[src/rtl/lsu_mem_ctrl_if.sv]
// Port bundle for lsu_mem_ctrl: upstream op, downstream result and data-memory bus.
// The master modport is the LSU view; the slave modport is the surrounding pipeline/memory.
interface lsu_mem_ctrl_if #(
  parameter int unsigned CPU_WIDTH = 64
);
  logic                 i_valid;
  logic                 o_ready;
  logic                 i_mem_en;
  logic                 i_store;
  logic                 i_unsigned;
  logic [1:0]           i_size;
  logic [CPU_WIDTH-1:0] i_addr;
  logic [CPU_WIDTH-1:0] i_wdata;
  logic                 o_valid;
  logic                 i_ready;
  logic [CPU_WIDTH-1:0] o_lsu_res;
  logic                 o_load_en;
  logic                 o_misalign;
  logic                 o_mem_req;
  logic                 i_mem_gnt;
  logic                 o_mem_we;
  logic [CPU_WIDTH-1:0] o_mem_addr;
  logic [CPU_WIDTH-1:0] o_mem_wdata;
  logic [7:0]           o_mem_wstrb;
  logic                 i_mem_rvalid;
  logic [CPU_WIDTH-1:0] i_mem_rdata;

  modport master (
    input  i_valid, i_mem_en, i_store, i_unsigned, i_size, i_addr, i_wdata,
    input  i_ready, i_mem_gnt, i_mem_rvalid, i_mem_rdata,
    output o_ready, o_valid, o_lsu_res, o_load_en, o_misalign,
    output o_mem_req, o_mem_we, o_mem_addr, o_mem_wdata, o_mem_wstrb
  );

  modport slave (
    output i_valid, i_mem_en, i_store, i_unsigned, i_size, i_addr, i_wdata,
    output i_ready, i_mem_gnt, i_mem_rvalid, i_mem_rdata,
    input  o_ready, o_valid, o_lsu_res, o_load_en, o_misalign,
    input  o_mem_req, o_mem_we, o_mem_addr, o_mem_wdata, o_mem_wstrb
  );
endinterface

[src/rtl/lsu_mem_ctrl.sv]
// Load/store unit stage: one memory op per transaction over a req/gnt + rvalid bus,
// with load alignment/extension and store lane shifting/strobes.
module lsu_mem_ctrl #(
  parameter int unsigned CPU_WIDTH = 64
) (
  input  logic          i_clk,
  input  logic          i_rst_n,
  lsu_mem_ctrl_if.master lsu
);

  typedef enum logic [1:0] {
    S_IDLE = 2'd0,
    S_REQ  = 2'd1,
    S_WAIT = 2'd2,
    S_DONE = 2'd3
  } state_t;

  state_t               r_state;
  logic                 r_ready;
  logic                 r_valid;
  logic                 r_store;
  logic                 r_unsigned;
  logic [1:0]           r_size;
  logic [2:0]           r_lane;
  logic [CPU_WIDTH-1:0] r_lsu_res;
  logic                 r_load_en;
  logic                 r_misalign;
  logic                 r_mem_req;
  logic                 r_mem_we;
  logic [CPU_WIDTH-1:0] r_mem_addr;
  logic [CPU_WIDTH-1:0] r_mem_wdata;
  logic [7:0]           r_mem_wstrb;

  logic                 w_misalign;
  logic [7:0]           w_strb_base;
  logic [7:0]           w_strb;
  logic [CPU_WIDTH-1:0] w_shifted;
  logic [CPU_WIDTH-1:0] w_ext;

  always_comb begin
    w_misalign  = 1'b0;
    w_strb_base = 8'h00;
    case (lsu.i_size)
      2'b00: begin w_misalign = 1'b0;              w_strb_base = 8'h01; end
      2'b01: begin w_misalign = lsu.i_addr[0];     w_strb_base = 8'h03; end
      2'b10: begin w_misalign = |lsu.i_addr[1:0];  w_strb_base = 8'h0F; end
      default: begin w_misalign = |lsu.i_addr[2:0]; w_strb_base = 8'hFF; end
    endcase
    w_strb = w_strb_base << lsu.i_addr[2:0];
  end

  // Read data arrives 8-byte aligned; bring the addressed lane down to bit 0 first.
  assign w_shifted = lsu.i_mem_rdata >> {r_lane, 3'b000};

  always_comb begin
    w_ext = '0;
    case (r_size)
      2'b00: w_ext = r_unsigned ? {{(CPU_WIDTH-8){1'b0}}, w_shifted[7:0]}
                                : {{(CPU_WIDTH-8){w_shifted[7]}}, w_shifted[7:0]};
      2'b01: w_ext = r_unsigned ? {{(CPU_WIDTH-16){1'b0}}, w_shifted[15:0]}
                                : {{(CPU_WIDTH-16){w_shifted[15]}}, w_shifted[15:0]};
      2'b10: w_ext = r_unsigned ? {{(CPU_WIDTH-32){1'b0}}, w_shifted[31:0]}
                                : {{(CPU_WIDTH-32){w_shifted[31]}}, w_shifted[31:0]};
      default: w_ext = w_shifted;
    endcase
  end

  always_ff @(posedge i_clk or negedge i_rst_n) begin
    if (!i_rst_n) begin
      r_state     <= S_IDLE;
      r_ready     <= 1'b1;
      r_valid     <= 1'b0;
      r_store     <= 1'b0;
      r_unsigned  <= 1'b0;
      r_size      <= 2'b00;
      r_lane      <= 3'b000;
      r_lsu_res   <= '0;
      r_load_en   <= 1'b0;
      r_misalign  <= 1'b0;
      r_mem_req   <= 1'b0;
      r_mem_we    <= 1'b0;
      r_mem_addr  <= '0;
      r_mem_wdata <= '0;
      r_mem_wstrb <= '0;
    end else begin
      case (r_state)
        S_IDLE: begin
          if (lsu.i_valid) begin
            r_ready    <= 1'b0;
            r_store    <= lsu.i_store;
            r_unsigned <= lsu.i_unsigned;
            r_size     <= lsu.i_size;
            r_lane     <= lsu.i_addr[2:0];
            r_lsu_res  <= '0;
            r_load_en  <= 1'b0;
            if (!lsu.i_mem_en || w_misalign) begin
              // Misalignment only matters for ops that would touch memory.
              r_misalign <= lsu.i_mem_en & w_misalign;
              r_valid    <= 1'b1;
              r_state    <= S_DONE;
            end else begin
              r_misalign  <= 1'b0;
              r_mem_req   <= 1'b1;
              r_mem_we    <= lsu.i_store;
              r_mem_addr  <= {lsu.i_addr[CPU_WIDTH-1:3], 3'b000};
              r_mem_wdata <= lsu.i_wdata << {lsu.i_addr[2:0], 3'b000};
              r_mem_wstrb <= lsu.i_store ? w_strb : 8'h00;
              r_state     <= S_REQ;
            end
          end
        end
        S_REQ: begin
          if (lsu.i_mem_gnt) begin
            r_mem_req   <= 1'b0;
            r_mem_we    <= 1'b0;
            r_mem_wstrb <= 8'h00;
            if (r_store) begin
              r_valid <= 1'b1;
              r_state <= S_DONE;
            end else begin
              r_state <= S_WAIT;
            end
          end
        end
        S_WAIT: begin
          if (lsu.i_mem_rvalid) begin
            r_lsu_res <= w_ext;
            r_load_en <= 1'b1;
            r_valid   <= 1'b1;
            r_state   <= S_DONE;
          end
        end
        S_DONE: begin
          if (lsu.i_ready) begin
            r_valid    <= 1'b0;
            r_load_en  <= 1'b0;
            r_misalign <= 1'b0;
            r_lsu_res  <= '0;
            r_ready    <= 1'b1;
            r_state    <= S_IDLE;
          end
        end
        default: r_state <= S_IDLE;
      endcase
    end
  end

  assign lsu.o_ready     = r_ready;
  assign lsu.o_valid     = r_valid;
  assign lsu.o_lsu_res   = r_lsu_res;
  assign lsu.o_load_en   = r_load_en;
  assign lsu.o_misalign  = r_misalign;
  assign lsu.o_mem_req   = r_mem_req;
  assign lsu.o_mem_we    = r_mem_we;
  assign lsu.o_mem_addr  = r_mem_addr;
  assign lsu.o_mem_wdata = r_mem_wdata;
  assign lsu.o_mem_wstrb = r_mem_wstrb;

endmodule

[src/flat_wrapper.sv]
// flat-port wrapper written by rule: the top's interface ports become plain ports
module lsu_mem_ctrl_flat 
#(
  parameter int unsigned CPU_WIDTH = 64
)
  (i_clk, i_rst_n, lsu_i_valid, lsu_i_mem_en, lsu_i_store, lsu_i_unsigned, lsu_i_size, lsu_i_addr, lsu_i_wdata, lsu_i_ready, lsu_i_mem_gnt, lsu_i_mem_rvalid, lsu_i_mem_rdata, lsu_o_ready, lsu_o_valid, lsu_o_lsu_res, lsu_o_load_en, lsu_o_misalign, lsu_o_mem_req, lsu_o_mem_we, lsu_o_mem_addr, lsu_o_mem_wdata, lsu_o_mem_wstrb);
  lsu_mem_ctrl_if #(.CPU_WIDTH(CPU_WIDTH)) lsu_i ();
  input  logic i_clk;
  input  logic i_rst_n;
  input wire logic [$bits(lsu_i.i_valid)-1:0] lsu_i_valid;
  input wire logic [$bits(lsu_i.i_mem_en)-1:0] lsu_i_mem_en;
  input wire logic [$bits(lsu_i.i_store)-1:0] lsu_i_store;
  input wire logic [$bits(lsu_i.i_unsigned)-1:0] lsu_i_unsigned;
  input wire logic [$bits(lsu_i.i_size)-1:0] lsu_i_size;
  input wire logic [$bits(lsu_i.i_addr)-1:0] lsu_i_addr;
  input wire logic [$bits(lsu_i.i_wdata)-1:0] lsu_i_wdata;
  input wire logic [$bits(lsu_i.i_ready)-1:0] lsu_i_ready;
  input wire logic [$bits(lsu_i.i_mem_gnt)-1:0] lsu_i_mem_gnt;
  input wire logic [$bits(lsu_i.i_mem_rvalid)-1:0] lsu_i_mem_rvalid;
  input wire logic [$bits(lsu_i.i_mem_rdata)-1:0] lsu_i_mem_rdata;
  output wire logic [$bits(lsu_i.o_ready)-1:0] lsu_o_ready;
  output wire logic [$bits(lsu_i.o_valid)-1:0] lsu_o_valid;
  output wire logic [$bits(lsu_i.o_lsu_res)-1:0] lsu_o_lsu_res;
  output wire logic [$bits(lsu_i.o_load_en)-1:0] lsu_o_load_en;
  output wire logic [$bits(lsu_i.o_misalign)-1:0] lsu_o_misalign;
  output wire logic [$bits(lsu_i.o_mem_req)-1:0] lsu_o_mem_req;
  output wire logic [$bits(lsu_i.o_mem_we)-1:0] lsu_o_mem_we;
  output wire logic [$bits(lsu_i.o_mem_addr)-1:0] lsu_o_mem_addr;
  output wire logic [$bits(lsu_i.o_mem_wdata)-1:0] lsu_o_mem_wdata;
  output wire logic [$bits(lsu_i.o_mem_wstrb)-1:0] lsu_o_mem_wstrb;
  assign lsu_i.i_valid = lsu_i_valid;
  assign lsu_i.i_mem_en = lsu_i_mem_en;
  assign lsu_i.i_store = lsu_i_store;
  assign lsu_i.i_unsigned = lsu_i_unsigned;
  assign lsu_i.i_size = lsu_i_size;
  assign lsu_i.i_addr = lsu_i_addr;
  assign lsu_i.i_wdata = lsu_i_wdata;
  assign lsu_i.i_ready = lsu_i_ready;
  assign lsu_i.i_mem_gnt = lsu_i_mem_gnt;
  assign lsu_i.i_mem_rvalid = lsu_i_mem_rvalid;
  assign lsu_i.i_mem_rdata = lsu_i_mem_rdata;
  assign lsu_o_ready = lsu_i.o_ready;
  assign lsu_o_valid = lsu_i.o_valid;
  assign lsu_o_lsu_res = lsu_i.o_lsu_res;
  assign lsu_o_load_en = lsu_i.o_load_en;
  assign lsu_o_misalign = lsu_i.o_misalign;
  assign lsu_o_mem_req = lsu_i.o_mem_req;
  assign lsu_o_mem_we = lsu_i.o_mem_we;
  assign lsu_o_mem_addr = lsu_i.o_mem_addr;
  assign lsu_o_mem_wdata = lsu_i.o_mem_wdata;
  assign lsu_o_mem_wstrb = lsu_i.o_mem_wstrb;
  lsu_mem_ctrl #(.CPU_WIDTH(CPU_WIDTH)) u_core (.i_clk(i_clk), .i_rst_n(i_rst_n), .lsu(lsu_i));
endmodule
[config.mk]
export PLATFORM = ihp-sg13g2
export DESIGN_NAME = lsu_mem_ctrl_flat
export DESIGN_NICKNAME = d
export VERILOG_FILES = /design/src/rtl/lsu_mem_ctrl_if.sv /design/src/rtl/lsu_mem_ctrl.sv /design/src/flat_wrapper.sv
export SDC_FILE = /design/constraint.sdc
export NUM_CORES = 1
export LEC_CHECK = 0
export BUFFER_PORTS_ARGS = -buffer_cell sg13g2_buf_2
export CELL_PAD_IN_SITES_DETAIL_PLACEMENT = 2
export CELL_PAD_IN_SITES_GLOBAL_PLACEMENT = 2
export CORE_MARGIN = 20
export CORE_UTILIZATION = 35
export DETAILED_ROUTE_END_ITERATION = 10
export PLACE_DENSITY_LB_ADDON = 0.1
export SKIP_CTS_REPAIR_TIMING = 1
export SLEW_MARGIN = 5
export SYNTH_ARGS = -nofsm -noshare
export SYNTH_HDL_FRONTEND = slang
export SYNTH_SLANG_ARGS = --single-unit
export TNS_END_PERCENT = 1
[constraint.sdc]
create_clock -name i_clk -period 1.8 [get_ports i_clk]
set_clock_uncertainty 0.15 [all_clocks]
set_input_delay 0.27 -clock i_clk [delete_from_list [all_inputs] [get_ports i_clk]]
set_output_delay 0.27 -clock i_clk [all_outputs]
set_load 0.01 [all_outputs]
==> results.yml, run 1 <==
pwr:
  fin_total_pwr_mw: 21.2
  vdd_drop_max_mv: 11.2
  powerDensity_nw_per_um2: 735
  p_leak_nw: 2200
timing:
  setup_violations: 0
  slew_headroom: 0.852
  worst_pin_slew_ps: 370
  fin_crit_ps: 1680
  post-route-period-util: 0.934
  drv_fanout: 0
  max_freq_mhz: 595
  fin_tns_setup_ps: 0
  layout_setup_ws_ps: 118
  rsz0062_at_grt: "no"
  hold_viol_final: 0
  finalMaxSlewViolations: 0
worst_setup_path:
  cp-startpoint: "u_core.r_lane[0]"
  reg2reg_depth: 9
  start_kind: "flop"
  worstReg2RegStart: "u_core.r_lane[0]"
  crit_fanout: 8
  regToRegEndpoint: "u_core.lsu.o_lsu_res[29]"
  critPathCaptureType: "flop"
  crit_arrival_ps: 1700
  reg2reg_slack_ps: 120
  timing.critical_path.to: "u_core.lsu.o_lsu_res[29]"
  crit_type: "reg2reg"
  crit_required_ps: 1820
die:
  rows: 65
  dieArea_um2: 84100
  die_y_um: 290
  initial_core_util: 0.357
  num_tap_cells: 0
  die_w_um: 290
  core_region_area_um2: 61300
  io_pins: 409
clock_network:
  root_buffer: "buf_8"
  numCtsBuffers: 32
  cts_sinks: 212
  htree_levels: 2
  clk_latency_ps: 320
  clkTransAtPathRegs_ps: 30
  clockBufferDepth: 3
  cts_tree: "done"
detailed_routing:
  firstDrtPassIters: 4
  dr_wl_metal3_mm: 31.3
  ant_nets: 0
  wl_metal4_um: 890
  routed_wl_mm: 73.8
  post-route-drc-count: 0
  wl_per_cell_um: 41.1
  vias: 11300
  metal2_length_mm: 41.6
  viasPerCell: 6.30
  detail_route.iter0.violations: 598
final_layout:
  n_antenna_cell: 0
  fin_nets: 1998
  num-fill-cells: 3876
  layout-drive-gt1-share: 0.281
  seqCellArea_um2: 10400
  utilization: 0.471
  multi_input_area_um2: 10100
  syn_to_final_growth_pct: 31.9
global_route:
  grt_max_degree: 9
  grt-ovfl-total: 0
  grt_pass1_vias: 12300
  busiest_layer: "Metal2"
  grt_use_metal4: 0.00229
  use_metal2: 0.265
  grtUsagemetal3: 0.167
  grt_util_all_layers: 0.106
  grt_pass1_wl_mm: 102
  antenna_found_initial: 0
place:
  hpwl_mm: 59.6
  post-place-ws_ps: 38.9
  gp_congestion: 0.593
  portBuffers: 405
yosys:
  seq_area_frac_synth: 0.475
  syn-instance-count: 1181
  ys_types: 26
  ys_warn_count: 1
  ys_seq_elements: 212
  synth.avg_cell_area_um2: 18.5
  synth_area_um2: 21900
outcome:
  status: "complete, no violations"
flow_run:
  cap_viol_max_count: 0
min_path:
  holdCritPathClass: "in2reg"
-- layout by cell type, fill, tap and decap left out, types with 2 or more instances in the layout --
master / Yosys / final
nor2_1: 50 / 50
or2_1: 2 / 2
nand2b_1: 9 / 9
a221oi_1: 29 / 29
buf_16: 0 / 28
buf_8: 10 / 21
buf_1: 54 / 161
buf_2: 35 / 442
a21oi_1: 30 / 30
o21ai_1: 99 / 99
and2_1: 44 / 44
buf_4: 15 / 12
and3_1: 7 / 7
nor3_1: 27 / 27
mux4_1: 43 / 43
nor2b_1: 17 / 17
mux2_1: 157 / 157
inv_1: 42 / 42
nand3_1: 39 / 39
nand2_1: 147 / 147
a21o_1: 15 / 15
dlygate4sd3_1: 0 / 61
a22oi_1: 94 / 94
dfrbpq_1: 212 / 211
tielo: 1 / 3
-- per-stage QoR --
step	area (um^2)	instances	hold slack (ps)
final	28900	1795	24.6
after global routing	28900	1795	-0.248
after CTS	27900	1734	-39.7
after detailed placement	26500	1700	133
after global placement	26500	1699	124
after floorplan	21900	1183	136
-- metal layers --
layer   vias up  part of all wire
Metal1     5705                 -
Metal2     5486              0.56
Metal3      114              0.42
Metal4        0             0.012
Metal5        -                 0
-- worst max-delay path, cell delays in order, from the launching register on --
cell and delay (ps):
dfrbpq_2 230, buf_8 100, buf_2 130, buf_2 200, buf_2 190, mux2_1 200, nor2_1 80, nor3_1 50
o21ai_1 90, nand3_1 100
-- worst min-delay path by stage --
| stage | startpoint | end | slack [ps] | cells after the start |
|---|---|---|---|---|
| after CTS | lsu_i_unsigned | u_core.r_unsigned | -40 | 2 |
| final | lsu_i_size[1] | u_core.r_size[1] | 20 | 2 |
| after floorplan | u_core.lsu.o_lsu_res[15] | u_core.lsu.o_lsu_res[15] | 140 | 2 |
| after global placement | u_core.lsu.o_mem_wdata[53] | u_core.lsu.o_mem_wdata[53] | 120 | 2 |
| after detailed placement | u_core.lsu.o_lsu_res[15] | u_core.lsu.o_lsu_res[15] | 130 | 2 |
| after global routing | lsu_i_size[1] | u_core.r_size[1] | -0.2 | 2 |
-- Yosys cell counts --
| library cell | count | area (um^2) |
|---|---|---|
| nor3_1 | 27 | 245 |
| nand2b_1 | 9 | 81.6 |
| and2_1 | 44 | 399 |
| a22oi_1 | 94 | 1020 |
| mux4_1 | 43 | 1640 |
| buf_4 | 15 | 218 |
| nand2_1 | 147 | 1070 |
| nand4_1 | 1 | 10.9 |
| buf_2 | 35 | 318 |
| nand3_1 | 39 | 354 |
| mux2_1 | 157 | 2850 |
| dfrbpq_1 | 212 | 10400 |
| and3_1 | 7 | 88.9 |
| buf_8 | 10 | 236 |
| inv_1 | 42 | 229 |
| nor2b_1 | 17 | 154 |
| a21oi_1 | 30 | 272 |
| a221oi_1 | 29 | 421 |
| buf_1 | 54 | 392 |
| o21ai_1 | 99 | 898 |
| a21o_1 | 15 | 191 |
| nand3b_1 | 1 | 12.7 |
| tielo | 1 | 7.26 |
| or3_1 | 1 | 12.7 |
| nor2_1 | 50 | 363 |
| or2_1 | 2 | 18.1 |
-- cell families after synthesis --
group                  count (synthesis)  share of synthesized area
AND/OR/NAND/NOR                      345                      0.128
AO/OA/AOI/OAI                        267                      0.128
flip-flops                           212                      0.475
multiplexers                         200                      0.205
buffers and inverters                156                     0.0636
other                                  1                   0.000332
-- where the power goes --
| group | switching, mW | internal (mW) |
|---|---|---|
| logic | 3.88 | 3.56 |
| clock network | 1.43 | 2.46 |
| registers | 0.856 | 9.04 |
| total | 6.17 | 15.1 |
-- registers in the layout, indices dropped and copies added, names as in the netlist, 2 cells and up --
signal,flops
u_core.lsu.o_lsu_res,64
u_core.lsu.o_mem_addr,61
u_core.lsu.o_mem_wdata,64
u_core.lsu.o_mem_wstrb,8
u_core.r_lane,3
u_core.r_size,2
u_core.r_state,2
-- cell type report --
cell class | count | share of cell area
clock buffers | 33 | 0.0481
clock inverters | 1 | 0.000377
inverters | 42 | 0.00792
multi-input cells | 812 | 0.350
flip-flops and latches | 212 | 0.360
tie cells | 3 | 0.000754
repair buffers | 692 | 0.233
Note: power is estimated with default switching activity, not from simulation.
==> run 2: changes to the inputs <==
--- a/config.mk
+++ b/config.mk
@@ -5,11 +5,12 @@
 export SDC_FILE = /design/constraint.sdc
 export NUM_CORES = 1
 export LEC_CHECK = 0
+export ABC_AREA = 1
 export BUFFER_PORTS_ARGS = -buffer_cell sg13g2_buf_2
 export CELL_PAD_IN_SITES_DETAIL_PLACEMENT = 2
 export CELL_PAD_IN_SITES_GLOBAL_PLACEMENT = 2
 export CORE_MARGIN = 20
-export CORE_UTILIZATION = 35
+export CORE_UTILIZATION = 33
 export DETAILED_ROUTE_END_ITERATION = 10
 export PLACE_DENSITY_LB_ADDON = 0.1
 export SKIP_CTS_REPAIR_TIMING = 1
==> constraint.sdc (replaced) <==
create_clock -name i_clk -period 1.6 [get_ports i_clk]
set_clock_uncertainty 0.15 [all_clocks]
set_input_delay 0.24 -clock i_clk [delete_from_list [all_inputs] [get_ports i_clk]]
set_output_delay 0.24 -clock i_clk [all_outputs]
set_load 0.01 [all_outputs]
==> results.yml, run 2 <==
outcome:
  status: "complete, no violations"
detailed_routing:
  dr_wl_metal3_mm: 36.5
  firstDrtPassIters: 4
  ant_nets: 0
  wl_metal4_mm: 1.20
  vias: 12900
  detail_route.iter0.violations: 587
  wl_per_cell_um: 37.2
  post-route-drc-count: 0
  routed_wl_mm: 82.3
  viasPerCell: 5.84
  metal2_length_mm: 44.6
yosys:
  ys_top_cells_by_count: "nand2_1, dfrbpq_1, o21ai_1, a21oi_1, nor2_1"
  synth.most_common_cell: "nand2_1"
  synth.avg_cell_area_um2: 14.9
  synthTopCellsByArea: "dfrbpq_1, nand2_1, mux2_1"
  synth_area_um2: 22400
  synth_ff_type: "dfrbpq_1"
  yosysTopAreaCellShare: 0.463
  seq_area_frac_synth: 0.463
  ys_warn_count: 1
  ys_seq_elements: 212
  ys_types: 28
  synth_top_area_cell: "dfrbpq_1"
  syn-instance-count: 1505
clock_network:
  cts_sinks: 212
  root_buffer: "buf_8"
  numCtsBuffers: 32
  clk_latency_ps: 320
  htree_levels: 2
  clkTransAtPathRegs_ps: 30
  cts_tree: "done"
  clockBufferDepth: 3
worst_setup_path:
  cp_num_buf_inv: 4
  start_kind: "flop"
  cpPeakStageDelay_ps: 200
  crit_fanout: 8
  crit_family: "buffers and inverters"
  cpMaxStageDelayCell: "dfrbpq_1"
  worstReg2RegStart: "u_core.r_lane[0]"
  critPathCaptureType: "flop"
  crit_type: "reg2reg"
  crit_required_ps: 1640
  cp-startpoint: "u_core.r_lane[0]"
  crit_arrival_ps: 1640
  path_cells: "buf_4 > buf_2 > buf_2 > nor2_1 > a21oi_1 > nand2b_1 > o21ai_1 > buf_1 > nand2b_1 > nand3_1 > nand2_1 > nand2_1"
timing:
  setup_violations: 0
  slew_headroom: 0.868
  fin_crit_ps: 1590
  fin_tns_setup_ps: 0
  max_freq_mhz: 628
  drv_fanout: 0
  finalMaxSlewViolations: 0
  layout_setup_ws_ps: 7.50
  worst_pin_slew_ps: 331
  post-route-period-util: 0.995
  rsz0062_at_grt: "yes"
  hold_viol_final: 0
min_path:
  hp-start: "lsu_i_wdata[7]"
  holdCritPathClass: "in2reg"
pwr:
  p_leak_nw: 2420
  vdd_drop_max_mv: 24.5
  fin_total_pwr_mw: 25.1
  powerDensity_nw_per_um2: 819
final_layout:
  n_antenna_cell: 0
  fin_nets: 2419
  final_common_cell: "buf_2"
  multi_input_area_um2: 10200
  seqCellArea_um2: 10400
  layout_common_cells: "buf_2, nand2_1, dfrbpq_1, buf_1, o21ai_1"
  num-fill-cells: 4458
  syn_to_final_growth_pct: 36.8
  layout-drive-gt1-share: 0.274
die:
  core_region_area_um2: 66900
  dieArea_um2: 90400
  initial_core_util: 0.335
  rows: 68
  io_pins: 409
  die_w_um: 301
  die_y_um: 301
  num_tap_cells: 0
place:
  hpwl_mm: 65.8
  post-place-ws_ps: -204
  portBuffers: 405
  gp_congestion: 0.584
global_route:
  antenna_found_initial: 0
  grt-ovfl-total: 0
  grt_util_all_layers: 0.108
  grt_pass1_vias: 14100
  grt_pass1_wl_mm: 111
  grt_max_degree: 9
flow_run:
  cap_viol_max_count: 0
run 2: changes by cell type after synthesis, sizes merged, moves of 46 or more:
cell and change:
nor2 +65, a22oi -85, nand2 +139, o21ai +67, a21oi +90, mux2 -55
nand2b +46, nand3 +57, inv +71
run 2: path summary, 6_finish.rpt:
kind                                              end  cells past startpoint  slack, ps
min in group asynchronous  u_core.lsu.o_mem_wdata[40]                      2        220
setup reg to reg             u_core.lsu.o_lsu_res[33]                     12          7
max in group asynchronous    u_core.lsu.o_lsu_res[40]                      3        670
hold / removal              u_core.lsu.o_mem_wdata[7]                      3         50
hold reg to reg               u_core.lsu.o_lsu_res[9]                      2        140
setup / recovery             u_core.lsu.o_lsu_res[33]                     12          7
run 2: worst register-to-register path, stage by stage (launching register included):
cell and delay (ps):
dfrbpq_1 200, buf_4 140, buf_2 110, buf_2 110, nor2_1 50, a21oi_1 100
nand2b_1 100, o21ai_1 90, buf_1 140, nand2b_1 110, nand3_1 60, nand2_1 70
nand2_1 40
run 2: cell families (layout without fill, tap and decap cells):
logic type,Yosys count,after routing,synth area share
compound gates,333,333,0.142
mux,102,102,0.0825
buf+inv,229,938,0.0836
flops,212,212,0.463
simple gates,628,628,0.229
other cells,1,3,0.000324
run 2: cell type report:
type,instances,area share
sequential,212,0.338
multi-input combinational,1063,0.334
timing repair buffer,791,0.261
clock buffer,33,0.0452
inverter,113,0.0208
tie,3,0.000709
clock inverter,1,0.000355
run 2: metal layers:
layer / part of all wire / vias up / global-route usage
Metal5: 0 / - / 0
Metal3: 0.44 / 155 / 0.179
Metal4: 0.015 / 0 / 0.000760
Metal2: 0.54 / 6213 / 0.263
Metal1: - / 6579 / -
run 2: report_power, final:
part | internal (mW) | switching (mW)
Combinational | 4.27 | 5.55
Sequential | 10.1 | 0.805
Clock | 2.76 | 1.63
Total | 17.1 | 7.99
run 2: per-stage QoR:
stage / hold WS, ps / cells / instance area (um^2) / util
finish: 45.2 / 2216 / 30700 / 0.459
global route: 45.6 / 2216 / 30700 / 0.459
CTS: -68.1 / 2144 / 29400 / 0.440
detailed placement: 132 / 2110 / 28000 / 0.419
global placement: 133 / 2108 / 28000 / 0.419
floorplan: 142 / 1507 / 22400 / -
==> run 3: changes to the inputs <==
--- a/config.mk
+++ b/config.mk
@@ -13,7 +13,7 @@
 export CORE_UTILIZATION = 33
 export DETAILED_ROUTE_END_ITERATION = 10
 export PLACE_DENSITY_LB_ADDON = 0.1
-export SKIP_CTS_REPAIR_TIMING = 1
+export RECOVER_POWER = 25
 export SLEW_MARGIN = 5
 export SYNTH_ARGS = -nofsm -noshare
 export SYNTH_HDL_FRONTEND = slang
==> results.yml, run 3 (synthesis results as in run 2) <==
detailed_routing:
  firstDrtPassIters: 4
  wl_per_cell_um: 37.1
  routed_wl_mm: 82.2
  viasPerCell: 5.88
  vias: 13000
  post-route-drc-count: 0
  ant_nets: 0
  detail_route.iter0.violations: 601
die:
  rows: 68
  dieArea_um2: 90400
  die_y_um: 301
  core_region_area_um2: 66900
  io_pins: 409
  initial_core_util: 0.335
  die_w_um: 301
  num_tap_cells: 0
clock_network:
  numCtsBuffers: 32
  htree_levels: 2
  cts_sinks: 212
  root_buffer: "buf_8"
  clkTransAtPathRegs_ps: 30
  clockBufferDepth: 3
  cts_tree: "done"
  clk_latency_ps: 320
pwr:
  vdd_drop_max_mv: 23.6
  p_leak_nw: 2420
  powerDensity_nw_per_um2: 821
  p_sw_mw: 7.99
  p_comb_frac: 0.391
  p_seq_frac: 0.434
  p_int_mw: 17.2
  clkPwrFrac: 0.175
  switching_share: 0.317
timing:
  rsz0062_at_grt: "yes"
  layout_setup_ws_ps: 65.8
  setup_violations: 0
  max_freq_mhz: 652
  slew_headroom: 0.865
  drv_fanout: 0
  post-route-period-util: 0.959
  hold_viol_final: 0
  finalMaxSlewViolations: 0
  fin_crit_ps: 1530
  worst_pin_slew_ps: 337
final_layout:
  layout-drive-gt1-share: 0.269
  layout_common_cells: "buf_2, nand2_1, buf_1, dfrbpq_1, o21ai_1"
  fin_nets: 2420
  final_common_cell: "buf_2"
  syn_to_final_growth_pct: 36.6
  n_antenna_cell: 0
  fin_cells: 2217
global_route:
  grt-ovfl-total: 0
  grt_util_all_layers: 0.115
  grt_max_degree: 9
  antenna_found_initial: 0
  grt_pass1_wl_mm: 117
  grt_pass1_vias: 14500
min_path:
  holdCritPathClass: "in2reg"
  min_to: "u_core.lsu.o_mem_wdata[7]"
  worst_hold_path.num_cells: 3
  hp-start: "lsu_i_wdata[7]"
worst_setup_path:
  worstReg2RegStart: "u_core.r_lane[0]"
  critPathCaptureType: "flop"
  crit_fanout: 8
  start_kind: "flop"
  crit_arrival_ps: 1580
  reg2reg_slack_ps: 70
  reg2reg_depth: 12
  crit_type: "reg2reg"
  regToRegEndpoint: "u_core.lsu.o_lsu_res[34]"
  crit_required_ps: 1650
place:
  post-place-ws_ps: -204
  gp_congestion: 0.584
  portBuffers: 405
  hpwl_mm: 65.8
  dpl.cell_count: 2110
flow_run:
  cap_viol_max_count: 0
outcome:
  status: "complete, no violations"
-- run 3: cell count changes in the layout (fill, tap and decap cells not counted), sizes merged --
cell,before,now
buf,760,761
-- run 3: worst max-delay path by stage --
stage	start	end	slack [ps]	cells after the start
2_1_floorplan	lsu_i_addr[0]	u_core.lsu.o_mem_wdata[49]	150	10
3_3_place_gp	u_core.r_lane[1]	u_core.lsu.o_lsu_res[54]	-7	11
3_5_place_dp	lsu_i_addr[1]	u_core.lsu.o_mem_wdata[50]	-200	10
4_1_cts	u_core.r_lane[0]	u_core.lsu.o_lsu_res[54]	-10	12
5_1_grt	u_core.r_lane[0]	u_core.lsu.o_lsu_res[59]	-40	12
6_report	u_core.r_lane[0]	u_core.lsu.o_lsu_res[34]	70	12
-- run 3: power groups by stage --
stage / clock, mW / combinational, mW / sequential [mW]
after global placement: 0 / 9.21 / 10.9
after floorplan: 0 / 4.51 / 11.1
after CTS: 4.40 / 9.60 / 10.9
final: 4.40 / 9.84 / 10.9
after global routing: 4.62 / 10.8 / 11.1
after detailed placement: 0 / 9.40 / 10.9
-- run 3: area by class of cell --
type                       instances  area (um^2)
timing repair buffer             792         7970
clock buffer                      33         1390
tie                                3         21.8
fill                            4487        36200
clock inverter                     1         10.9
inverter                         113          639
multi-input combinational       1063        10200
sequential                       212        10400
-- run 3: what timing repair did --
action / CTS / global route
setup buffers: 2 / 7
pin swaps: 1 / 6
setup endpoints to repair: 15 / 73
endpoints found under the hold margin: 67 / 0
hold buffers: 64 / 0
gates resized for setup: 6 / 42
-- run 3: per-layer routing --
layer	wire [um]	up-vias	part of all wire	track usage
Metal2	44400	6298	0.54	0.286
Metal3	36600	145	0.45	0.183
Metal1	-	6583	-	-
Metal4	1130	2	0.014	0.00147
Metal5	2	-	0.000024	0
-- run 3: critical path, stage by stage, from the launching register on --
cell and delay [ps]:
dfrbpq_2 190, buf_4 100, buf_2 100, buf_2 120, nor2_1 90, a21oi_2 50
nand2b_1 90, o21ai_1 60, buf_2 130, nand2b_1 80, nand3_1 110, nand2_1 90
nand2_1 60
-- run 3: stage by stage --
stage	power (mW)	utilization	cell area (um^2)	hold WS [ps]	TNS [ps]
floorplan	15.6	-	22400	142	0
global placement	20.1	0.419	28000	133	-7.96
detailed placement	20.3	0.419	28000	132	-3610
CTS	24.9	0.456	30500	31.2	-17.8
global route	26.5	0.458	30700	46.7	-337
finish	25.2	0.458	30700	44.4	0
